This design was run with modified .lib files in place of the original ASAP7 PDK's. Gate delays, capacitances and power were changed (see the excerpt below), so these are not the results of the original ASAP7. The PDK's .lef, .gds and wire RC files are unchanged.

[src/rtl/coherent_bus_ctrl.sv]
// Coherent memory controller: round-robin arbiter between per-CPU L1 caches and one RAM port,
// with snooping, invalidation and dirty-line forwarding. Optional stats counters: COHERENT_BUS_STATS_EN.
module coherent_bus_ctrl #(
  parameter int CPUS         = 2,
  parameter int SNOOP_CYCLES = 1
) (
  input  logic                 CLK,
  input  logic                 nRST,
  input  logic [CPUS-1:0]      iREN,
  input  logic [CPUS*32-1:0]   iaddr,
  input  logic [CPUS-1:0]      dREN,
  input  logic [CPUS-1:0]      dWEN,
  input  logic [CPUS*32-1:0]   daddr,
  input  logic [CPUS*32-1:0]   dstore,
  input  logic [CPUS-1:0]      cctrans,
  input  logic [CPUS-1:0]      ccwrite,
  output logic [CPUS-1:0]      iwait,
  output logic [CPUS-1:0]      dwait,
  output logic [CPUS*32-1:0]   iload,
  output logic [CPUS*32-1:0]   dload,
  output logic [CPUS-1:0]      ccwait,
  output logic [CPUS-1:0]      ccinv,
  output logic [CPUS*32-1:0]   ccsnoopaddr,
  output logic                 ramREN,
  output logic                 ramWEN,
  output logic [31:0]          ramaddr,
  output logic [31:0]          ramstore,
  input  logic [31:0]          ramload,
  input  logic [1:0]           ramstate,
  output logic [2:0]           dbg_state_o
`ifdef COHERENT_BUS_STATS_EN
  ,
  output logic [31:0]          snoop_cnt,
  output logic [31:0]          c2c_cnt
`endif
);

  localparam int IW = (CPUS > 1) ? $clog2(CPUS) : 1;
  localparam int CW = (SNOOP_CYCLES > 1) ? $clog2(SNOOP_CYCLES) : 1;
  localparam logic [1:0] RAM_ACCESS = 2'd2;

  typedef enum logic [2:0] {
    S_IDLE  = 3'd0,
    S_SNOOP = 3'd1,
    S_RESP  = 3'd2,
    S_WB    = 3'd3,
    S_DRD   = 3'd4,
    S_DWR   = 3'd5,
    S_IRD   = 3'd6
  } state_t;

  state_t        state_q, state_d;
  logic [IW-1:0] winner_q, winner_d;
  logic [IW-1:0] owner_q, owner_d;
  logic [IW-1:0] rr_q, rr_d;
  logic [CW-1:0] cnt_q, cnt_d;

  logic [CPUS-1:0] dreq, cand;
  logic            found;
  logic [IW-1:0]   pick;
  logic            resp_found;
  logic [IW-1:0]   resp_owner;
  logic            access;
  logic [IW-1:0]   rr_next;
  logic [31:0]     w_daddr, w_dstore, w_iaddr, o_daddr, o_dstore;
  logic            w_dren, w_dwen, w_iren, w_ccwrite;

  assign access    = (ramstate == RAM_ACCESS);
  assign rr_next   = (winner_q == IW'(CPUS - 1)) ? '0 : winner_q + 1'b1;
  assign w_daddr   = daddr[winner_q*32 +: 32];
  assign w_dstore  = dstore[winner_q*32 +: 32];
  assign w_iaddr   = iaddr[winner_q*32 +: 32];
  assign o_daddr   = daddr[owner_q*32 +: 32];
  assign o_dstore  = dstore[owner_q*32 +: 32];
  assign w_dren    = dREN[winner_q];
  assign w_dwen    = dWEN[winner_q];
  assign w_iren    = iREN[winner_q];
  assign w_ccwrite = ccwrite[winner_q];
  assign dbg_state_o = state_q;

  // Data requests shadow instruction fetches entirely; search starts at the round-robin pointer.
  always_comb begin
    dreq  = dREN | dWEN;
    cand  = (|dreq) ? dreq : iREN;
    found = 1'b0;
    pick  = '0;
    for (int i = 0; i < CPUS; i++) begin
      if (!found && cand[(int'(rr_q) + i) % CPUS]) begin
        found = 1'b1;
        pick  = IW'((int'(rr_q) + i) % CPUS);
      end
    end
  end

  always_comb begin
    resp_found = 1'b0;
    resp_owner = '0;
    for (int k = 0; k < CPUS; k++) begin
      if (!resp_found && dWEN[k] && (k != int'(winner_q))) begin
        resp_found = 1'b1;
        resp_owner = IW'(k);
      end
    end
  end

  always_comb begin
    state_d  = state_q;
    winner_d = winner_q;
    owner_d  = owner_q;
    rr_d     = rr_q;
    cnt_d    = cnt_q;
    case (state_q)
      S_IDLE: begin
        if (found) begin
          winner_d = pick;
          cnt_d    = '0;
          if (|dreq) begin
            if (cctrans[pick])   state_d = S_SNOOP;
            else if (dREN[pick]) state_d = S_DRD;
            else                 state_d = S_DWR;
          end else begin
            state_d = S_IRD;
          end
        end
      end
      S_SNOOP: begin
        if (cnt_q == CW'(SNOOP_CYCLES - 1)) state_d = S_RESP;
        else                                cnt_d   = cnt_q + 1'b1;
      end
      S_RESP: begin
        if (resp_found) begin
          owner_d = resp_owner;
          state_d = S_WB;
        end else if (w_dren) begin
          state_d = S_DRD;
        end else begin
          state_d = S_DWR;
        end
      end
      // A writing winner is not retired by the writeback; it simply re-arbitrates.
      S_WB: begin
        if (access) begin
          rr_d    = rr_next;
          state_d = S_IDLE;
        end
      end
      S_DRD: begin
        if (!w_dren) state_d = S_IDLE;
        else if (access) begin
          rr_d    = rr_next;
          state_d = S_IDLE;
        end
      end
      S_DWR: begin
        if (!w_dwen) state_d = S_IDLE;
        else if (access) begin
          rr_d    = rr_next;
          state_d = S_IDLE;
        end
      end
      S_IRD: begin
        if (!w_iren) state_d = S_IDLE;
        else if (access) begin
          rr_d    = rr_next;
          state_d = S_IDLE;
        end
      end
      default: state_d = S_IDLE;
    endcase
  end

  always_ff @(posedge CLK) begin
    if (!nRST) begin
      state_q  <= S_IDLE;
      winner_q <= '0;
      owner_q  <= '0;
      rr_q     <= '0;
      cnt_q    <= '0;
    end else begin
      state_q  <= state_d;
      winner_q <= winner_d;
      owner_q  <= owner_d;
      rr_q     <= rr_d;
      cnt_q    <= cnt_d;
    end
  end

  // RAM strobes never look at ramstate, which keeps the RAM handshake free of combinational loops.
  always_comb begin
    ramREN   = 1'b0;
    ramWEN   = 1'b0;
    ramaddr  = '0;
    ramstore = '0;
    case (state_q)
      S_WB: begin
        ramWEN   = 1'b1;
        ramaddr  = o_daddr;
        ramstore = o_dstore;
      end
      S_DRD: begin
        if (w_dren) begin
          ramREN  = 1'b1;
          ramaddr = w_daddr;
        end
      end
      S_DWR: begin
        if (w_dwen) begin
          ramWEN   = 1'b1;
          ramaddr  = w_daddr;
          ramstore = w_dstore;
        end
      end
      S_IRD: begin
        if (w_iren) begin
          ramREN  = 1'b1;
          ramaddr = w_iaddr;
        end
      end
      default: ;
    endcase
  end

  always_comb begin
    iwait       = '1;
    dwait       = '1;
    iload       = '0;
    dload       = '0;
    ccwait      = '0;
    ccinv       = '0;
    ccsnoopaddr = '0;
    case (state_q)
      S_SNOOP, S_RESP, S_WB: begin
        for (int k = 0; k < CPUS; k++) begin
          if (k != int'(winner_q)) begin
            ccwait[k]             = 1'b1;
            ccinv[k]              = w_ccwrite;
            ccsnoopaddr[k*32 +: 32] = w_daddr;
          end
        end
        if (state_q == S_WB) begin
          if (w_dren) dload[winner_q*32 +: 32] = o_dstore;
          if (access) begin
            dwait[owner_q] = 1'b0;
            if (w_dren) dwait[winner_q] = 1'b0;
          end
        end
      end
      S_DRD: begin
        if (w_dren) begin
          dload[winner_q*32 +: 32] = ramload;
          if (access) dwait[winner_q] = 1'b0;
        end
      end
      S_DWR: begin
        if (w_dwen && access) dwait[winner_q] = 1'b0;
      end
      S_IRD: begin
        if (w_iren) begin
          iload[winner_q*32 +: 32] = ramload;
          if (access) iwait[winner_q] = 1'b0;
        end
      end
      default: ;
    endcase
  end

`ifdef COHERENT_BUS_STATS_EN
  logic [31:0] snoop_cnt_q, c2c_cnt_q;

  always_ff @(posedge CLK) begin
    if (!nRST) begin
      snoop_cnt_q <= '0;
      c2c_cnt_q   <= '0;
    end else begin
      if (state_q == S_IDLE && state_d == S_SNOOP && snoop_cnt_q != 32'hFFFF_FFFF)
        snoop_cnt_q <= snoop_cnt_q + 32'd1;
      if (state_q == S_WB && access && c2c_cnt_q != 32'hFFFF_FFFF)
        c2c_cnt_q <= c2c_cnt_q + 32'd1;
    end
  end

  assign snoop_cnt = snoop_cnt_q;
  assign c2c_cnt   = c2c_cnt_q;
`endif

endmodule

[config.mk]
export PLATFORM = asap7
export DESIGN_NAME = coherent_bus_ctrl
export DESIGN_NICKNAME = d
export VERILOG_FILES = /design/src/rtl/coherent_bus_ctrl.sv
export SDC_FILE = /design/constraint.sdc
export NUM_CORES = 1
export LEC_CHECK = 0
export ABC_CLOCK_PERIOD_IN_PS = 140
export BC_NLDM_LIB_FILES = /design/modified/asap7sc7p5t_AO_RVT_FF_nldm_211120.lib /design/modified/asap7sc7p5t_INVBUF_RVT_FF_nldm_220122.lib /design/modified/asap7sc7p5t_OA_RVT_FF_nldm_211120.lib /design/modified/asap7sc7p5t_SIMPLE_RVT_FF_nldm_211120.lib /design/modified/asap7sc7p5t_SEQ_RVT_FF_nldm_220123.lib
export BUFFER_PORTS_ARGS = -buffer_cell BUFx2_ASAP7_75t_R
export CORE_AREA = 0.5 0.5 16.9 17.1
export CORNER = BC
export CTS_BUF_LIST = BUFx4_ASAP7_75t_R
export DETAILED_ROUTE_END_ITERATION = 16
export DIE_AREA = 0 0 17.4 17.6
export GPL_ROUTABILITY_DRIVEN = 0
export SYNTH_ARGS = -nofsm -noshare
export SYNTH_HDL_FRONTEND = slang
export SYNTH_SLANG_ARGS = --single-unit
[constraint.sdc]
# times in ps, capacitances in fF
create_clock -name CLK -period 140 [get_ports CLK]
set_input_delay 21 -clock CLK [delete_from_list [all_inputs] [get_ports CLK]]
set_output_delay 21 -clock CLK [all_outputs]
set_load 3 [all_outputs]
[asap7_excerpts/config.mk]
# Some lines of asap7/config.mk
# A value set with ?= is a default, which the design's own settings replace.
export DONT_USE_CELLS          = *x1p*_ASAP7* *xp*_ASAP7*
export DONT_USE_CELLS          += SDF* ICG*
export MIN_ROUTING_LAYER       ?= M2
export MIN_CLK_ROUTING_LAYER   ?= M4
export MAX_ROUTING_LAYER       ?= M7
[asap7_excerpts/tech.lef]
# Some lines of asap7/lef/asap7_tech_1x_201209.lef
LAYER M1
  TYPE ROUTING ;
  DIRECTION VERTICAL ;
  PITCH 0.036 ;
  WIDTH 0.018 ;
END M1
LAYER M2
  TYPE ROUTING ;
  DIRECTION HORIZONTAL ;
  WIDTH 0.018 ;
  PITCH 0.045 0.036 ;
END M2
LAYER M3
  TYPE ROUTING ;
  DIRECTION VERTICAL ;
  PITCH 0.036 ;
  WIDTH 0.018 ;
END M3
LAYER M4
  TYPE ROUTING ;
  DIRECTION HORIZONTAL ;
  PITCH 0.048 ;
  WIDTH 0.024 ;
END M4
LAYER M5
  TYPE ROUTING ;
  DIRECTION VERTICAL ;
  PITCH 0.048 ;
  WIDTH 0.024 ;
END M5
LAYER M6
  TYPE ROUTING ;
  DIRECTION HORIZONTAL ;
  PITCH 0.064 ;
  WIDTH 0.032 ;
END M6
LAYER M7
  TYPE ROUTING ;
  DIRECTION VERTICAL ;
  PITCH 0.064 ;
  WIDTH 0.032 ;
  TYPE ROUTING ;
  DIRECTION VERTICAL ;
END M7
# Some lines of asap7/lef/asap7sc7p5t_28_R_1x_220121a.lef
SITE asap7sc7p5t
  CLASS CORE ;
  SIZE 0.054 BY 0.270 ;
END asap7sc7p5t
[asap7_excerpts/setRC.tcl]
# Some lines of asap7/setRC.tcl
# Resistance in kohm and capacitance in fF, per um of wire. Final timing uses extracted values instead.
set_layer_rc -layer M2 -resistance 4.62311E-02 -capacitance 1.84542E-01
set_layer_rc -layer M3 -resistance 3.63251E-02 -capacitance 1.53955E-01
set_layer_rc -layer M4 -resistance 2.03083E-02 -capacitance 1.89434E-01
set_layer_rc -layer M5 -resistance 1.93005E-02 -capacitance 1.71593E-01
set_layer_rc -layer M6 -resistance 1.18619E-02 -capacitance 1.76146E-01
set_layer_rc -layer M7 -resistance 1.25311E-02 -capacitance 1.47030E-01
set_wire_rc -signal -resistance 3.23151E-02 -capacitance 1.73323E-01
set_wire_rc -clock -resistance 5.13971E-02 -capacitance 1.44549E-01
[asap7_excerpts/modified/cells.lib]
/* modified .lib (not the original values) */
/* An excerpt, not the whole library; the values are the modified ones that the flow read. Cells:
   for some kinds of gate, the type with the most total area after synthesis (run 1). Some cells of
   the worst setup path after layout (run 1) are included. Delay tables are given for some arcs of
   that path, cut to the rows and columns near its slews and loads. Of an arc's conditions, only
   those that set its delay on the path are kept. The other tables are samples, cut to their first
   index points. All files have the units and conditions of the first. Everything else is left out.
   */
/* /design/modified/asap7sc7p5t_AO_RVT_FF_nldm_211120.lib (modified) */
library (asap7sc7p5t_AO_RVT_FF_nldm_211120) {
  delay_model : table_lookup;
  capacitive_load_unit (1,ff);
  leakage_power_unit : "1pW";
  time_unit : "1ps";
  voltage_unit : "1V";
  input_threshold_pct_fall : 50;
  input_threshold_pct_rise : 50;
  nom_voltage : 0.77;
  output_threshold_pct_fall : 50;
  output_threshold_pct_rise : 50;
  slew_lower_threshold_pct_fall : 10;
  slew_lower_threshold_pct_rise : 10;
  slew_upper_threshold_pct_fall : 90;
  slew_upper_threshold_pct_rise : 90;
  lu_table_template (delay_template_7x7_x1) {
    variable_1 : input_net_transition;
    variable_2 : total_output_net_capacitance;
  }
  power_lut_template (power_template_7x7_x1) {
    variable_1 : input_transition_time;
    variable_2 : total_output_net_capacitance;
  }
  cell (AO21x1_ASAP7_75t_R) {
    area : 0.08748;
    leakage_power () {
      value : 68.0725;
    }
    pin (Y) {
      direction : output;
      function : "(A1 * A2) + (B)";
      internal_power () {
        related_pin : "B";
        when : "(!A1 * !A2)";
        rise_power (power_template_7x7_x1) {
          index_1 ("5, 10");
          index_2 ("0.72, 1.44, 2.88");
          values ( \
            "0.150721, 0.157812, 0.163961", \
            "0.143484, 0.149319, 0.155683" \
          );
        }
      }
    }
    pin (A1) {
      direction : input;
      capacitance : 0.936212;
    }
    pin (A2) {
      direction : input;
      capacitance : 0.957601;
    }
    pin (B) {
      direction : input;
      capacitance : 0.958039;
    }
  }
  cell (AO21x2_ASAP7_75t_R) {
    area : 0.10206;
    pin (Y) {
      direction : output;
      function : "(A1 * A2) + (B)";
      timing () {
        related_pin : "B";
        timing_sense : positive_unate;
        timing_type : combinational;
        when : "(!A1 * A2)";
        cell_fall (delay_template_7x7_x1) {
          index_1 ("5, 10");
          index_2 ("1.44, 2.88");
          values ( \
            "15.8153, 17.9759", \
            "16.7958, 18.9639" \
          );
        }
      }
    }
    pin (A1) {
      direction : input;
      capacitance : 0.935649;
    }
    pin (A2) {
      direction : input;
      capacitance : 0.959693;
    }
    pin (B) {
      direction : input;
      capacitance : 0.960075;
    }
  }
  cell (AO222x2_ASAP7_75t_R) {
    area : 0.17496;
    pin (Y) {
      direction : output;
      function : "(A1 * A2) + (B1 * B2) + (C1 * C2)";
      timing () {
        related_pin : "B1";
        timing_sense : positive_unate;
        timing_type : combinational;
        when : "(A1 * !A2 * B2 * C1 * !C2)";
        cell_fall (delay_template_7x7_x1) {
          index_1 ("5, 10");
          index_2 ("1.44, 2.88");
          values ( \
            "25.7035, 28.3835", \
            "26.6215, 29.321" \
          );
        }
      }
    }
    pin (A1) {
      direction : input;
      capacitance : 0.924134;
    }
    pin (A2) {
      direction : input;
      capacitance : 0.872591;
    }
    pin (B1) {
      direction : input;
      capacitance : 0.918341;
    }
    pin (B2) {
      direction : input;
      capacitance : 0.848259;
    }
    pin (C1) {
      direction : input;
      capacitance : 0.985068;
    }
    pin (C2) {
      direction : input;
      capacitance : 0.920123;
    }
  }
}
/* /design/modified/asap7sc7p5t_INVBUF_RVT_FF_nldm_220122.lib (modified) */
library (asap7sc7p5t_INVBUF_RVT_FF_nldm_211120) {
  lu_table_template (delay_template_7x7_x1) {
    variable_1 : input_net_transition;
    variable_2 : total_output_net_capacitance;
  }
  power_lut_template (power_template_7x7_x1) {
    variable_1 : input_transition_time;
    variable_2 : total_output_net_capacitance;
  }
  cell (BUFx2_ASAP7_75t_R) {
    area : 0.0729;
    leakage_power () {
      value : 115.682;
    }
    pin (Y) {
      direction : output;
      function : "A";
      internal_power () {
        related_pin : "A";
        rise_power (power_template_7x7_x1) {
          index_1 ("5, 10, 20");
          index_2 ("1.44, 2.88");
          values ( \
            "0.378516, 0.39579", \
            "0.367186, 0.382227", \
            "0.357566, 0.368075" \
          );
        }
      }
    }
    pin (A) {
      direction : input;
      capacitance : 0.767466;
    }
  }
  cell (BUFx6f_ASAP7_75t_R) {
    area : 0.1458;
    pin (Y) {
      direction : output;
      function : "A";
      timing () {
        related_pin : "A";
        timing_sense : positive_unate;
        timing_type : combinational;
        cell_fall (delay_template_7x7_x1) {
          index_1 ("5, 10, 20");
          index_2 ("5.76, 11.52, 23.04");
          values ( \
            "7.31115, 8.81854, 11.4926", \
            "8.24126, 9.75975, 12.4284", \
            "9.94659, 11.4373, 14.1044" \
          );
        }
      }
    }
    pin (A) {
      direction : input;
      capacitance : 1.7731;
    }
  }
  cell (INVx1_ASAP7_75t_R) {
    area : 0.04374;
    leakage_power () {
      value : 35.8778;
    }
    pin (Y) {
      direction : output;
      function : "!A";
      timing () {
        related_pin : "A";
        timing_sense : negative_unate;
        timing_type : combinational;
        cell_rise (delay_template_7x7_x1) {
          index_1 ("5, 10, 20");
          index_2 ("0.72, 1.44");
          values ( \
            "2.77995, 3.83699", \
            "3.57106, 4.7371", \
            "4.69062, 6.23948" \
          );
        }
      }
    }
    pin (A) {
      direction : input;
      capacitance : 0.827296;
    }
  }
}
/* /design/modified/asap7sc7p5t_OA_RVT_FF_nldm_211120.lib (modified) */
library (asap7sc7p5t_OA_RVT_FF_nldm_211120) {
  lu_table_template (delay_template_7x7_x1) {
    variable_1 : input_net_transition;
    variable_2 : total_output_net_capacitance;
  }
  cell (OA21x2_ASAP7_75t_R) {
    area : 0.10206;
    leakage_power () {
      value : 140.888;
    }
    pin (Y) {
      direction : output;
      function : "(A1 * B) + (A2 * B)";
      timing () {
        related_pin : "A1";
        timing_sense : positive_unate;
        timing_type : combinational;
        cell_rise (delay_template_7x7_x1) {
          index_1 ("5, 10, 20");
          index_2 ("1.44, 2.88");
          values ( \
            "9.94146, 11.55", \
            "10.8704, 12.4793", \
            "12.6514, 14.2437" \
          );
        }
      }
    }
    pin (A1) {
      direction : input;
      capacitance : 0.69256;
    }
    pin (A2) {
      direction : input;
      capacitance : 0.726309;
    }
    pin (B) {
      direction : input;
      capacitance : 0.71268;
    }
  }
}
/* /design/modified/asap7sc7p5t_SIMPLE_RVT_FF_nldm_211120.lib (modified) */
library (asap7sc7p5t_SIMPLE_RVT_FF_nldm_250407) {
  lu_table_template (delay_template_7x7) {
    variable_1 : input_net_transition;
    variable_2 : total_output_net_capacitance;
  }
  power_lut_template (power_template_7x7) {
    variable_1 : input_transition_time;
    variable_2 : total_output_net_capacitance;
  }
  cell (AND2x2_ASAP7_75t_R) {
    area : 0.08748;
    cell_leakage_power : 68.5421;
    leakage_power () {
      value : 68.5421;
    }
    pin (Y) {
      direction : output;
      function : "(A * B)";
      internal_power () {
        related_pin : "B";
        rise_power (power_template_7x7) {
          index_1 ("5, 10, 20");
          index_2 ("1.44, 2.88");
          values ( \
            "0.5486, 0.56692", \
            "0.540305, 0.556318", \
            "0.529865, 0.53977" \
          );
        }
      }
    }
    pin (A) {
      direction : input;
      capacitance : 0.859601;
    }
    pin (B) {
      direction : input;
      capacitance : 0.877057;
    }
  }
  cell (AND2x4_ASAP7_75t_R) {
    area : 0.1458;
    pin (Y) {
      direction : output;
      function : "(A * B)";
      timing () {
        related_pin : "A";
        timing_sense : positive_unate;
        timing_type : combinational;
        cell_fall (delay_template_7x7) {
          index_1 ("10, 20");
          index_2 ("2.88, 5.76");
          values ( \
            "9.42254, 10.7392", \
            "11.3715, 12.6871" \
          );
        }
      }
      timing () {
        related_pin : "B";
        timing_sense : positive_unate;
        timing_type : combinational;
        cell_fall (delay_template_7x7) {
          index_1 ("10, 20, 40");
          index_2 ("2.88, 5.76");
          values ( \
            "8.88487, 10.193", \
            "10.7293, 12.0373", \
            "13.4794, 14.8588" \
          );
        }
      }
    }
    pin (A) {
      direction : input;
      capacitance : 1.715;
    }
    pin (B) {
      direction : input;
      capacitance : 1.6527;
    }
  }
  cell (NAND2x1_ASAP7_75t_R) {
    area : 0.08748;
    cell_leakage_power : 84.7064;
    leakage_power () {
      value : 84.7064;
    }
    pin (Y) {
      direction : output;
      function : "(!A) + (!B)";
      timing () {
        related_pin : "A";
        timing_sense : negative_unate;
        timing_type : combinational;
        cell_rise (delay_template_7x7) {
          index_1 ("5, 10, 20");
          index_2 ("0.72, 1.44, 2.88");
          values ( \
            "6.82435, 8.58634, 12.0114", \
            "8.2667, 10.0392, 13.4876", \
            "10.819, 12.928, 16.5123" \
          );
        }
      }
    }
    pin (A) {
      direction : input;
      capacitance : 1.4782;
    }
    pin (B) {
      direction : input;
      capacitance : 1.48035;
    }
  }
  cell (NOR2x1_ASAP7_75t_R) {
    area : 0.08748;
    cell_leakage_power : 35.3221;
    leakage_power () {
      value : 35.3221;
    }
    pin (Y) {
      direction : output;
      function : "(!A * !B)";
      timing () {
        related_pin : "A";
        timing_sense : negative_unate;
        timing_type : combinational;
        cell_rise (delay_template_7x7) {
          index_1 ("5, 10");
          index_2 ("0.72, 1.44, 2.88");
          values ( \
            "4.32459, 5.52863, 7.88357", \
            "5.10138, 6.34385, 8.71057" \
          );
        }
      }
    }
    pin (A) {
      direction : input;
      capacitance : 1.64505;
    }
    pin (B) {
      direction : input;
      capacitance : 1.66733;
    }
  }
  cell (OR3x1_ASAP7_75t_R) {
    area : 0.08748;
    cell_leakage_power : 85.9119;
    leakage_power () {
      value : 85.9119;
    }
    pin (Y) {
      direction : output;
      function : "(A) + (B) + (C)";
      timing () {
        related_pin : "A";
        timing_sense : positive_unate;
        timing_type : combinational;
        cell_rise (delay_template_7x7) {
          index_1 ("5, 10, 20");
          index_2 ("0.72, 1.44");
          values ( \
            "8.4877, 10.2562", \
            "9.68337, 11.4541", \
            "11.3166, 13.1128" \
          );
        }
      }
    }
    pin (A) {
      direction : input;
      capacitance : 0.777897;
    }
    pin (B) {
      direction : input;
      capacitance : 0.729693;
    }
    pin (C) {
      direction : input;
      capacitance : 0.769059;
    }
  }
}
/* /design/modified/asap7sc7p5t_SEQ_RVT_FF_nldm_220123.lib (modified) */
library (asap7sc7p5t_SEQ_RVT_FF_nldm_220123) {
  lu_table_template (delay_template_7x7) {
    variable_1 : input_net_transition;
    variable_2 : total_output_net_capacitance;
  }
  cell (DFFHQNx1_ASAP7_75t_R) {
    area : 0.2916;
    leakage_power () {
      value : 149.191;
    }
    pin (QN) {
      direction : output;
      function : "IQN";
    }
    pin (CLK) {
      direction : input;
      capacitance : 0.54289;
    }
    pin (D) {
      direction : input;
      capacitance : 0.646204;
    }
    ff (IQN,IQNN) {
      clocked_on : "CLK";
      next_state : "!D";
    }
  }
  cell (DFFHQNx2_ASAP7_75t_R) {
    area : 0.30618;
    pin (QN) {
      direction : output;
      function : "IQN";
      timing () {
        related_pin : "CLK";
        timing_sense : non_unate;
        timing_type : rising_edge;
        cell_fall (delay_template_7x7) {
          index_1 ("5, 10");
          index_2 ("2.88, 5.76, 11.52");
          values ( \
            "29.0363, 33.3408, 39.8026", \
            "30.0546, 34.3604, 40.8221" \
          );
        }
      }
    }
    pin (CLK) {
      direction : input;
      capacitance : 0.542837;
    }
    pin (D) {
      direction : input;
      capacitance : 0.646415;
    }
    ff (IQN,IQNN) {
      clocked_on : "CLK";
      next_state : "!D";
    }
  }
}
The following results are with the modified .lib, not the original.
### Word-level counts from Yosys, hierarchy flattened

Index checks and enable logic that the tools add are counted.

* word-level logic and storage cells: 148
* register bits: 7

* shift-type cells: 8
* $add $sub $neg: 4
* equality and inequality tests: 12
* bitwise logic cells: 8
* reductions and logical operators: 19
* multiplexer cells: 85
* magnitude comparators: 7

Operators by type and width (count)
* $mux 64: 6
* $shiftx 64x7->32: 5
* $mux 32: 6
* $and 64x64->64: 2
* $pmux 32 s4: 1
* $pmux 64 s2: 1
* $shiftx 32x34->64: 2
* $pmux 32 s2: 1
* $shift 32x34->64 const A: 1
* $mux 1: 42
* $neg 6->34: 1
* $mux 3: 9
* $mux 2: 11
* $pmux 3 s7: 1
* $ne 2x2->1 const B: 5
* $eq 3x3->1 const B: 3
* $lt 1x2->1 const B: 4
* $reduce_and 2->1: 4
* $logic_and 1x1->1: 7
* $eq 3x2->1 const B: 2
* $pmux 1 s2: 3
* $pmux 2 s3: 1
* $not 2->2: 2
* $pmux 1 s4: 1
* other kinds (17): 22

### Logic depth before layout (Yosys ltp)

Gate-level depths: netlist (run 1).

* depth after elaboration: 16
* gate-level depth with buffers: 7
* gate-level depth less buffers: 5

### Worst setup path after synthesis (run 1)

No wires, ideal clock.

* kind: flip-flop to output port
* start: reg winner_q
* end: out ramaddr[0]
* arrival time: 133.0 ps
* cell stages (with the launch flop): 8
* slack: -14.0 ps
* required time: 119.0 ps
* cell sequence: DFFHQNx1 -> BUFx6f -> AND2x4 -> AO21x2 -> AND2x4 -> AO21x2 -> BUFx6f -> AO222x2

* word-level cells in the longest chain between the ends: 4
* elaborated cells between the ends (all ways): 12

RTL lines
* start: declaration: RTL line 53 `logic [IW-1:0] winner_q, winner_d;`
* start signal: assignment: RTL line 181 `winner_q <= winner_d;`
* branches (longest 3 deep; another with $shiftx 64x7->32)
* $pmux 32 s4 *: RTL line 194 `case (state_q)`
* end: declaration: RTL line 26 `output logic [31:0] ramaddr,`

Mark *: on every way between the ends. The select of a mux whose other input is x is not followed.

### Worst setup path after layout (run 1)

Same ends and word-level chain as after synthesis.

### The excerpt's cells in the synthesized netlist (run 1)

Instances and area
* AND2x2: count 393, area of all instances 34.380 um^2
* AO21x1: count 234, area of all instances 20.470 um^2
* AO222x2: count 32, area of all instances 5.599 um^2
* BUFx2: count 73, area of all instances 5.322 um^2
* DFFHQNx1: count 6, area of all instances 1.750 um^2
* OA21x2: count 6, area of all instances 0.612 um^2
* BUFx6f: count 4, area of all instances 0.583 um^2
* OR3x1: count 6, area of all instances 0.525 um^2
* INVx1: count 11, area of all instances 0.481 um^2
* NAND2x1: count 5, area of all instances 0.437 um^2
* AND2x4: count 2, area of all instances 0.292 um^2
* NOR2x1: count 3, area of all instances 0.262 um^2
* AO21x2: count 2, area of all instances 0.204 um^2
* types not in the excerpt (15): count 41, area of all instances 4.476 um^2
* all cells: count 818, area of all instances 75.393 um^2

### Cell delays on the worst setup path of the routed design (run 1)

Loads are pin plus wire capacitance. Wire resistance can move a delay away from a plain table lookup.

* kind: flip-flop to output port
* clock arrival at the launching flip-flop: 19.4 ps

Arc by arc
* DFFHQNx2: arc CLK->QN, edges rise->fall, input wire delay 0.0 ps, slew at the input 6.0 ps, fanout 3, output load 4.38 fF, arc delay 31.3 ps, output arrival 50.7 ps
* AND2x4: arc B->Y, edges fall->fall, input wire delay 0.2 ps, slew at the input 17.3 ps, fanout 2, output load 2.16 fF, arc delay 9.9 ps, output arrival 60.8 ps
* AO21x2: arc B->Y, edges fall->fall, input wire delay 0.2 ps, slew at the input 3.8 ps, fanout 2, output load 2.88 fF, arc delay 17.6 ps, output arrival 78.6 ps
* AND2x4: arc A->Y, edges fall->fall, input wire delay 0.3 ps, slew at the input 10.4 ps, fanout 2, output load 2.24 fF, arc delay 9.2 ps, output arrival 88.1 ps
* AO21x2: arc B->Y, edges fall->fall, input wire delay 0.2 ps, slew at the input 3.8 ps, fanout 1, output load 2.04 fF, arc delay 16.4 ps, output arrival 104.6 ps
* BUFx6f: arc A->Y, edges fall->fall, input wire delay 0.2 ps, slew at the input 8.6 ps, fanout 6, output load 11.16 fF, arc delay 7.9 ps, output arrival 112.8 ps
* BUFx6f: arc A->Y, edges fall->fall, input wire delay 3.0 ps, slew at the input 12.2 ps, fanout 6, output load 7.37 fF, arc delay 8.0 ps, output arrival 123.8 ps
* AO222x2: arc B1->Y, edges fall->fall, input wire delay 2.3 ps, slew at the input 9.4 ps, fanout 1, output load 1.21 fF, arc delay 26.0 ps, output arrival 152.1 ps
* BUFx3: arc A->Y, edges fall->fall, input wire delay 0.1 ps, slew at the input 9.1 ps, fanout 1, output load 3.82 fF, arc delay 8.4 ps, output arrival 160.6 ps

* arrival time: 161.6 ps
* required time: 119.0 ps
* slack: -42.6 ps

The following results are with the modified .lib, not the original.
==> summary.md, run 1 <==
| Metric | Value |
|---|---|
| Syn Nets | 1056 |
| Total Nets Final | 1656 |
| Ratio of cells with drive above 1 in the final layout | 80.7% |
| Min Tclk post-route | 183 ps |
| CTS tree | built |
| Critical-path maximum fanout | 6 |
| Power per cell area | 34900 nW/um2 |
| Final Instance Area | 151 um2 |
| WS Path Type | reg -> out |
| Fillers | 1384 |
| Commonest cells after routing, fill and taps aside | BUFx2, AND2x2, BUFx3, AO21x1, AND2x4 |
| Launch point of the worst path | winner_q |
| Status | finished, violations left |
| Fin Setup TNS | -5769 ps |
| Slew HR | 63.0% |
| Routing usage on M4 | 4.75% |
| FP Rows | 61 |
| CP peak stage delay | 31 ps |
| Critical Path Start Type | flip-flop |
| Die Area | 306 um2 |
| Reg clk slew, reported paths | 6 ps |
| WL M3 | 1770 um |
| Worst Setup End Kind | primary output |
| Arrival time worst endpoint | 162 ps |
| Final setup fails | 269 |
| Root Driver | BUFx4 |
| Hold Slack | 12.3 ps |
| Cell count after synthesis | 818 |
| Max Slew Vio Count | 0 |
| Area of the multi-input gates | 76.8 um2 |
| First-pass GRT wire length | 5360 um |
| Sinks on the clock net | 6 |
| GRT Util Overall | 13.7% |
| WL final | 3800 um |
| Die X-Extent | 17.4 um |
| Hold-fix buffers at CTS | 0 |
| CP Cell Sequence | AND2x4, AO21x2, AND2x4, AO21x2, BUFx6f, BUFx6f, AO222x2, BUFx3 |
| RR Startpoint | winner_q |
| Max Freq | 5480 MHz |
| Synth Warn # | 1 |
| Pre-CTS WS | -20.5 ps |
| Area share of the largest cell type after synthesis | 45.6% |
| P_leak | 0.160 uW |
| CTS H-tree lvls | 1 |
| Final worst-path cycle share | 130% |
| Post-DP HPWL | 2760 um |
| Cell taking the most area after synthesis | AND2x2 |
| Clock latency on the worst-skew pair | 19 ps |
| Yosys reg bits | 6 |
| GR Overflow Total | 0 |
| Synth top area cells | AND2x2, AO21x1, AO222x2 |
| Max stage delay cell, worst path | DFFHQNx2 |
| Max_cap viols | 0 |
| R2R Path End | dbg_state_o[0] |
| Min-Delay Path Class | in -> reg |
| Grt M2 use | 29.7% |
| M3 global-route usage | 27.6% |
| DR WL/cell | 2.47 um |
| Drc violations | 0 |
| Starting Density | 28.1% |
| R2r setup slk | -20 ps |
| DRT Pass-1 Iters | 3 |
| Clock buffer depth | 2 |
| M4 WL post-DR | 482 um |
| I/O pin cnt | 507 |
| Placed inst area | 120 um2 |
| Area delta synth->final | 101% |
| Register area share after synthesis | 2.32% |
| Via count | 10800 |
| Final hold viol count | 0 |
| GR peak layer | M2 |
| Ant diodes | 0 |
| Leading cell type in the layout, fill and taps excluded | BUFx2 |
| Clock skew | 1.05 ps |
| Number of global-route vias before repair | 10000 |
| Reg2reg path depth | 11 |
| Number of unique standard cell types used by synthesis | 28 |
| FF/Latch Area | 1.78 um2 |
| Unrepaired setup endpoints after global routing | yes |
| Wl on M2 | 1280 um |
| Failing checks | negative setup slack |
| Number of I/O port buffers | 506 |
| Worst Setup Slack, final | -42.6 ps |
| Die height | 17.6 um |
| DR iter-0 viols | 188 |
| Worst-Margin Slew | 118 ps |
| Synthesized area per cell | 0.0922 um2 |
| Peak VDD IR | 0.00995 V |
| Worst Hold Launch | nRST |
| Largest net degree at the start of global routing | 34 |
| CTS Buf Count | 3 |
| Vias per std cell | 7.03 |
| CORE AREA | 269 um2 |
| Final ANT Viol Nets | 0 |
| Cell area after synthesis | 75.4 um2 |
| CP endpoint | ramaddr[0] |
| CP required | 119 ps |
==> area by class of cell <==
type / instances / area share, %
multi-input cells: 720 / 50.8
repair buffers: 673 / 44.9
flip-flops and latches: 6 / 1.18
inverters: 14 / 0.453
well taps: 122 / 2.35
clock buffers: 4 / 0.270
==> what timing repair did <==
action                                  in CTS  in global routing
pin swaps                                  133                100
setup buffers                               35                 23
gates resized for setup                    513                230
endpoints found under the setup margin     269                269
cloned                                      18                  5
==> through the flow <==
step                      util [%]  total power [uW]  std cells
after global routing          56.3              5380       1539
after detailed placement      44.8              3640       1468
after global placement        44.8              3640       1468
after floorplan                  -              2290        818
final                         56.3              5280       1539
after CTS                     53.0              4760       1522
==> cell usage after synthesis (all sizes together) <==
library cell / number
OA21: 6
AND5: 1
DFFHQN: 6
NAND2: 5
AO21: 236
OA222: 1
AND4: 1
NOR2: 3
AND3: 10
OAI21: 2
OR4: 2
OA211: 4
OR2: 3
INV: 14
AO211: 1
AND2: 395
OR3: 6
AO32: 2
AOI211: 2
AO222: 32
OAI22: 1
AOI21: 7
BUF: 78
==> kinds of logic after synthesis <==
kind of cell	count (synthesis)	synth area share [%]
flip-flops	6	2.32
AO/OA/AOI/OAI	294	39.2
buffers and inverters	92	8.82
AND/OR/NAND/NOR	426	49.7
==> power by group <==
group / internal [uW] / switching (uW) / total (uW) / leakage, uW
clock: 114 / 33.9 / 148 / 0.000405
sequential: 124 / 19.0 / 143 / 0.00106
combinational: 3080 / 1910 / 4990 / 0.158
==> layer usage <==
metal / up-vias / share of wire [%]
M1: 3989 / -
M4: 303 / 13
M6: 0 / 0
M7: - / 0
M2: 5529 / 34
M3: 997 / 46
M5: 2 / 7.0
==> registers in the layout, summed over array words and instances (netlist names) <==
name	count
dbg_state_o	3
rr_q	1
winner_q	1
owner_q	1
==> critical path: cells and delay by family, from the launching register on <==
kind,cells,cell delay (ps)
AOI/OAI and AO/OA,3,60
buffers and inverters,3,24
DFF,1,31
and+or+nand+nor,2,19
==> worst min-delay path by stage <==
stage | cells after the start | slack, ps | end
final | 2 | 12 | owner_q
after global routing | 2 | 12 | owner_q
after floorplan | 1 | 21 | owner_q
after global placement | 2 | 31 | owner_q
after CTS | 2 | 11 | owner_q
after detailed placement | 2 | 31 | owner_q
Note: power is estimated with default switching activity, not from simulation.
==> run 2: changes to the inputs <==
--- a/config.mk
+++ b/config.mk
@@ -5,7 +5,7 @@
 export SDC_FILE = /design/constraint.sdc
 export NUM_CORES = 1
 export LEC_CHECK = 0
-export ABC_CLOCK_PERIOD_IN_PS = 140
+export ABC_CLOCK_PERIOD_IN_PS = 180
 export BC_NLDM_LIB_FILES = /design/modified/asap7sc7p5t_AO_RVT_FF_nldm_211120.lib /design/modified/asap7sc7p5t_INVBUF_RVT_FF_nldm_220122.lib /design/modified/asap7sc7p5t_OA_RVT_FF_nldm_211120.lib /design/modified/asap7sc7p5t_SIMPLE_RVT_FF_nldm_211120.lib /design/modified/asap7sc7p5t_SEQ_RVT_FF_nldm_220123.lib
 export BUFFER_PORTS_ARGS = -buffer_cell BUFx2_ASAP7_75t_R
 export CORE_AREA = 0.5 0.5 16.9 17.1
@@ -14,6 +14,8 @@
 export DETAILED_ROUTE_END_ITERATION = 16
 export DIE_AREA = 0 0 17.4 17.6
 export GPL_ROUTABILITY_DRIVEN = 0
+export MAX_ROUTING_LAYER = M5
+export REMOVE_ABC_BUFFERS = 1
 export SYNTH_ARGS = -nofsm -noshare
 export SYNTH_HDL_FRONTEND = slang
 export SYNTH_SLANG_ARGS = --single-unit
==> constraint.sdc (replaced) <==
# times in ps, capacitances in fF
create_clock -name CLK -period 180 [get_ports CLK]
set_input_delay 27 -clock CLK [delete_from_list [all_inputs] [get_ports CLK]]
set_output_delay 27 -clock CLK [all_outputs]
set_load 3 [all_outputs]
The following results are with the modified .lib, not the original.
==> summary.md, run 2 (same netlist as run 1, synthesis figures left out) <==
| Metric | Value |
|---|---|
| Slew HR | 68.9% |
| Peak VDD IR | 0.00813 V |
| Number of global-route vias before repair | 9076 |
| Commonest cells after routing, fill and taps aside | BUFx2, AND2x2, AO21x1, BUFx3, AO222x2 |
| Switching share of total power | 42.7% |
| Sinks on the clock net | 6 |
| Placed Cells | 1417 |
| Leading cell type in the layout, fill and taps excluded | BUFx2 |
| Ant diodes | 0 |
| I/O pin cnt | 507 |
| Clock skew | 1.34 ps |
| Reg clk slew, reported paths | 6 ps |
| GRT Util Overall | 15.5% |
| Max_cap viols | 0 |
| DR WL/cell | 2.32 um |
| Total Nets Final | 1560 |
| Switching power total | 1250 uW |
| Unrepaired setup endpoints after global routing | yes |
| Final ANT Viol Nets | 0 |
| Worst-Margin Slew | 99.4 ps |
| Final hold viol count | 0 |
| Via count | 9675 |
| CP required | 153 ps |
| CTS tree | built |
| Final setup fails | 62 |
| Failing checks | negative setup slack |
| Critical-path maximum fanout | 42 |
| Post-DP HPWL | 2670 um |
| Number of I/O port buffers | 506 |
| Largest net degree at the start of global routing | 43 |
| CTS H-tree lvls | 1 |
| M4 WL post-DR | 441 um |
| Reg power frac | 3.9% |
| Worst Setup Slack, final | -16.8 ps |
| WL final | 3340 um |
| Status | finished, violations left |
| Combinational group share of total power | 92.2% |
| Root Driver | BUFx4 |
| Drc violations | 0 |
| Max reg flops | 3 |
| Clock buffer depth | 2 |
| Area delta synth->final | 59.7% |
| Clock latency on the worst-skew pair | 19 ps |
| Wl on M2 | 1220 um |
| Max Freq | 5080 MHz |
| Die height | 17.6 um |
| Arrival time worst endpoint | 170 ps |
| Worst Setup End Kind | primary output |
| Die Area | 306 um2 |
| Final cell count without fillers | 1443 |
| CTS Buf Count | 3 |
| Critical Path Start Type | flip-flop |
| Clock share of power | 3.9% |
| Final worst-path cycle share | 109% |
| Starting Density | 28.1% |
| CORE AREA | 269 um2 |
| Min-Delay Path Class | in -> reg |
| Die X-Extent | 17.4 um |
| Vias per std cell | 6.70 |
| Max Slew Vio Count | 0 |
| First-pass GRT wire length | 4680 um |
| DR iter-0 viols | 161 |
| Hold-fix buffers at CTS | 0 |
| Int Power | 1680 uW |
| P_leak | 0.104 uW |
| DRT Pass-1 Iters | 4 |
| GR Overflow Total | 0 |
| Min Tclk post-route | 197 ps |
| Ratio of cells with drive above 1 in the final layout | 78.4% |
| Total Power | 2940 uW |
| WL M3 | 1490 um |
| Power per cell area | 24400 nW/um2 |
| FP Rows | 61 |
| WS Path Type | reg -> out |
run 2: cell type report:
cell class	instances	area (um2)
Clock buffer	4	0.408
Fill cell	1529	148
Tap cell	122	3.56
Sequential cell	6	1.78
Timing Repair Buffer	577	46.5
Inverter	14	0.671
Multi-Input combinational cell	720	67.5
run 2: power by group through the flow:
| stage | clock network, uW | registers [uW] | logic, uW |
|---|---|---|---|
| floorplan | 0 | 197 | 1450 |
| global placement | 0 | 115 | 2440 |
| detailed placement | 0 | 115 | 2440 |
| CTS | 113 | 114 | 2540 |
| global route | 115 | 115 | 2780 |
| finish | 114 | 114 | 2710 |
run 2: timing repair:
item                                    CTS  global route
endpoints found under the setup margin   48           106
gates resized for setup                  46            35
setup buffers                             2             9
cloned                                    3             8
pin swaps                                18            33
run 2: final timing paths:
path	slack, ps	endpoint	cells past startpoint	startpoint
max	-17	ramaddr[6]	6	winner_q
min	18	owner_q	2	nRST
max reg2reg	38	rr_q	7	winner_q
min reg2reg	42	rr_q	2	rr_q
run 2: per-layer routing:
layer	up-vias	GRT usage, %	part of all wire, %
M7	-	-	0
M6	0	-	0
M5	0	3.38	5.6
M4	193	4.45	13
M3	841	23.7	45
M2	4844	26.7	36
M1	3797	-	-
run 2: critical path, stage by stage, from the launching register on:
cell and delay [ps]:
DFFHQNx2 33, INVx2 7, BUFx12f 9, BUFx12f 17, AO21x1 14, AO222x2 26
BUFx3 8
run 2: metrics by stage:
stage               hold WS (ps)  setup slack [ps]  utilization [%]  instance area, um2  setup TNS [ps]
floorplan                   26.8              -311                -                69.4          -57687
global placement            37.2              4.97             42.8                 115               0
detailed placement          37.2              5.65             42.8                 115               0
CTS                         18.1             -10.3             43.5                 117            -305
global route                18.2             -24.2             44.8                 120            -891
finish                      18.2             -16.8             44.8                 120            -478
==> run 3: changes to the inputs <==
--- a/config.mk
+++ b/config.mk
@@ -5,16 +5,20 @@
 export SDC_FILE = /design/constraint.sdc
 export NUM_CORES = 1
 export LEC_CHECK = 0
-export ABC_CLOCK_PERIOD_IN_PS = 180
+export ABC_CLOCK_PERIOD_IN_PS = 250
 export BC_NLDM_LIB_FILES = /design/modified/asap7sc7p5t_AO_RVT_FF_nldm_211120.lib /design/modified/asap7sc7p5t_INVBUF_RVT_FF_nldm_220122.lib /design/modified/asap7sc7p5t_OA_RVT_FF_nldm_211120.lib /design/modified/asap7sc7p5t_SIMPLE_RVT_FF_nldm_211120.lib /design/modified/asap7sc7p5t_SEQ_RVT_FF_nldm_220123.lib
 export BUFFER_PORTS_ARGS = -buffer_cell BUFx2_ASAP7_75t_R
-export CORE_AREA = 0.5 0.5 16.9 17.1
+export CELL_PAD_IN_SITES_DETAIL_PLACEMENT = 1
+export CELL_PAD_IN_SITES_GLOBAL_PLACEMENT = 1
+export CORE_ASPECT_RATIO = 1.75
+export CORE_MARGIN = 0.5
+export CORE_UTILIZATION = 30
 export CORNER = BC
 export CTS_BUF_LIST = BUFx4_ASAP7_75t_R
 export DETAILED_ROUTE_END_ITERATION = 16
-export DIE_AREA = 0 0 17.4 17.6
 export GPL_ROUTABILITY_DRIVEN = 0
 export MAX_ROUTING_LAYER = M5
+export PLACE_DENSITY_LB_ADDON = 0.1
 export REMOVE_ABC_BUFFERS = 1
 export SYNTH_ARGS = -nofsm -noshare
 export SYNTH_HDL_FRONTEND = slang
==> constraint.sdc (replaced) <==
# times in ps, capacitances in fF
create_clock -name CLK -period 250 [get_ports CLK]
set_input_delay 37.5 -clock CLK [delete_from_list [all_inputs] [get_ports CLK]]
set_output_delay 37.5 -clock CLK [all_outputs]
set_load 3 [all_outputs]
The following results are with the modified .lib, not the original.
==> summary.md, run 3 (same netlist as run 1, synthesis figures left out) <==
| Metric | Value |
|---|---|
| R2r setup slk | 95 ps |
| Min Tclk post-route | 237 ps |
| Reg2reg path depth | 7 |
| CP endpoint | ramaddr[28] |
| Final hold viol count | 0 |
| Area delta synth->final | 51.6% |
| Launch point of the worst path | winner_q |
| RR Startpoint | winner_q |
| CORE AREA | 248 um2 |
| Worst-Margin Slew | 185 ps |
| Ant diodes | 0 |
| Total Nets Final | 1519 |
| Peak VDD IR | 0.00453 V |
| Worst Setup Slack, final | 13.4 ps |
| GRT Util Overall | 18.0% |
| Power per cell area | 16500 nW/um2 |
| Largest net degree at the start of global routing | 104 |
| Final setup fails | 0 |
| First-pass GRT wire length | 5000 um |
| Die X-Extent | 13.0 um |
| Ratio of cells with drive above 1 in the final layout | 77.2% |
| CTS H-tree lvls | 1 |
| Die Area | 285 um2 |
| WL final | 3430 um |
| Min-Delay Path Class | in -> reg |
| Starting Density | 30.4% |
| Root Driver | BUFx4 |
| Final ANT Viol Nets | 0 |
| I/O pin cnt | 507 |
| Max Freq | 4230 MHz |
| Number of I/O port buffers | 506 |
| Status | finished clean |
| Number of global-route vias before repair | 9443 |
| Commonest cells after routing, fill and taps aside | BUFx2, AND2x2, AO21x1, AO222x2, BUFx3 |
| DR iter-0 viols | 180 |
| Max stage delay cell, worst path | AO21x1 |
| Clock buffer depth | 2 |
| Critical-path maximum fanout | 103 |
| Unrepaired setup endpoints after global routing | no |
| Reg clk slew, reported paths | 6 ps |
| CP peak stage delay | 35 ps |
| Clock skew | 0.933 ps |
| Max reg flops | 3 |
| P_leak | 0.0900 uW |
| Pre-CTS WS | 37.4 ps |
| CP Cell Sequence | INVx2, BUFx6f, AO21x1, AO222x2, BUFx2 |
| Post-CTS sizing | 0 |
| Final worst-path cycle share | 94.7% |
| CTS Buf Count | 3 |
| Leading cell type in the layout, fill and taps excluded | BUFx2 |
| Sinks on the clock net | 6 |
| DR WL/cell | 2.39 um |
| CP required | 213 ps |
| Wl on M2 | 1160 um |
| Top sig layer | M5 |
| R2R Path End | rr_q |
| Finished Core Util | 46.1% |
| Slew HR | 42.3% |
| Vias per std cell | 6.61 |
| WS Path Type | reg -> out |
| Fillers | 2126 |
| Hold-fix buffers at CTS | 0 |
| Via count | 9477 |
| CTS tree | built |
| FP Rows | 77 |
| # Post-CTS Setup Buffers | 0 |
| Max_cap viols | 0 |
| Critical Path Start Type | flip-flop |
| DRT Pass-1 Iters | 3 |
| Arrival time worst endpoint | 199 ps |
| Drc violations | 0 |
| Die height | 22.0 um |
| M4 WL post-DR | 478 um |
| GR Overflow Total | 0 |
| WL M3 | 1620 um |
| Worst Setup End Kind | primary output |
| Clock latency on the worst-skew pair | 19 ps |
| Post-DP HPWL | 2850 um |
| Max Slew Vio Count | 0 |
==> run 3: cell count changes in the layout (fill, tap and decap cells not counted), sizes merged <==
cell	change
BUF	-41
==> run 3: final cells by class <==
cell class | instances | area, um2 | area share [%]
multi-input combinational | 720 | 67.0 | 58.6
timing repair buffer | 536 | 40.0 | 35.0
tap | 154 | 4.49 | 3.93
sequential | 6 | 1.76 | 1.54
inverter | 14 | 0.656 | 0.574
clock buffer | 4 | 0.408 | 0.357
==> run 3: how the worst min path moves through the flow <==
stage          startpoint       to  cells after the start
2_1_floorplan        nRST  owner_q                      1
3_3_place_gp         rr_q     rr_q                      2
3_5_place_dp         rr_q     rr_q                      2
4_1_cts              nRST  owner_q                      2
5_1_grt              nRST  owner_q                      2
6_report             nRST  owner_q                      2
==> run 3: metrics by stage <==
stage                     power, uW  cell area (um2)  std cells  hold slack (ps)  TNS (ps)
final                          1880              114       1434             27.2         0
after detailed placement       1800              114       1430             41.9         0
after floorplan                1190             69.4        740             37.3    -41467
after CTS                      1890              114       1434             27.2         0
after global placement         1800              114       1430             42.2         0
after global routing           1940              114       1434             27.0         0
==> run 3: routing by layer <==
metal  global-route usage, %  vias to the layer above
M1                         -                     3715
M2                      27.0                     4827
M3                      28.6                      746
M4                      7.87                      189
M5                      4.07                        0
M6                         -                        0
M7                         -                        -
==> run 3: worst max-delay path: cells and delay by family, from the launching register on <==
kind / cells / cell delay [ps]
buf+inv: 3 / 33
compound gates: 2 / 61
flops: 1 / 34
==> run 3: power breakdown <==
group | internal [uW] | total [uW] | switching, uW | leakage [uW]
sequential | 69.2 | 75.9 | 6.68 | 0.00101
combinational | 885 | 1720 | 838 | 0.0885
clock | 64.0 | 81.7 | 17.7 | 0.000405
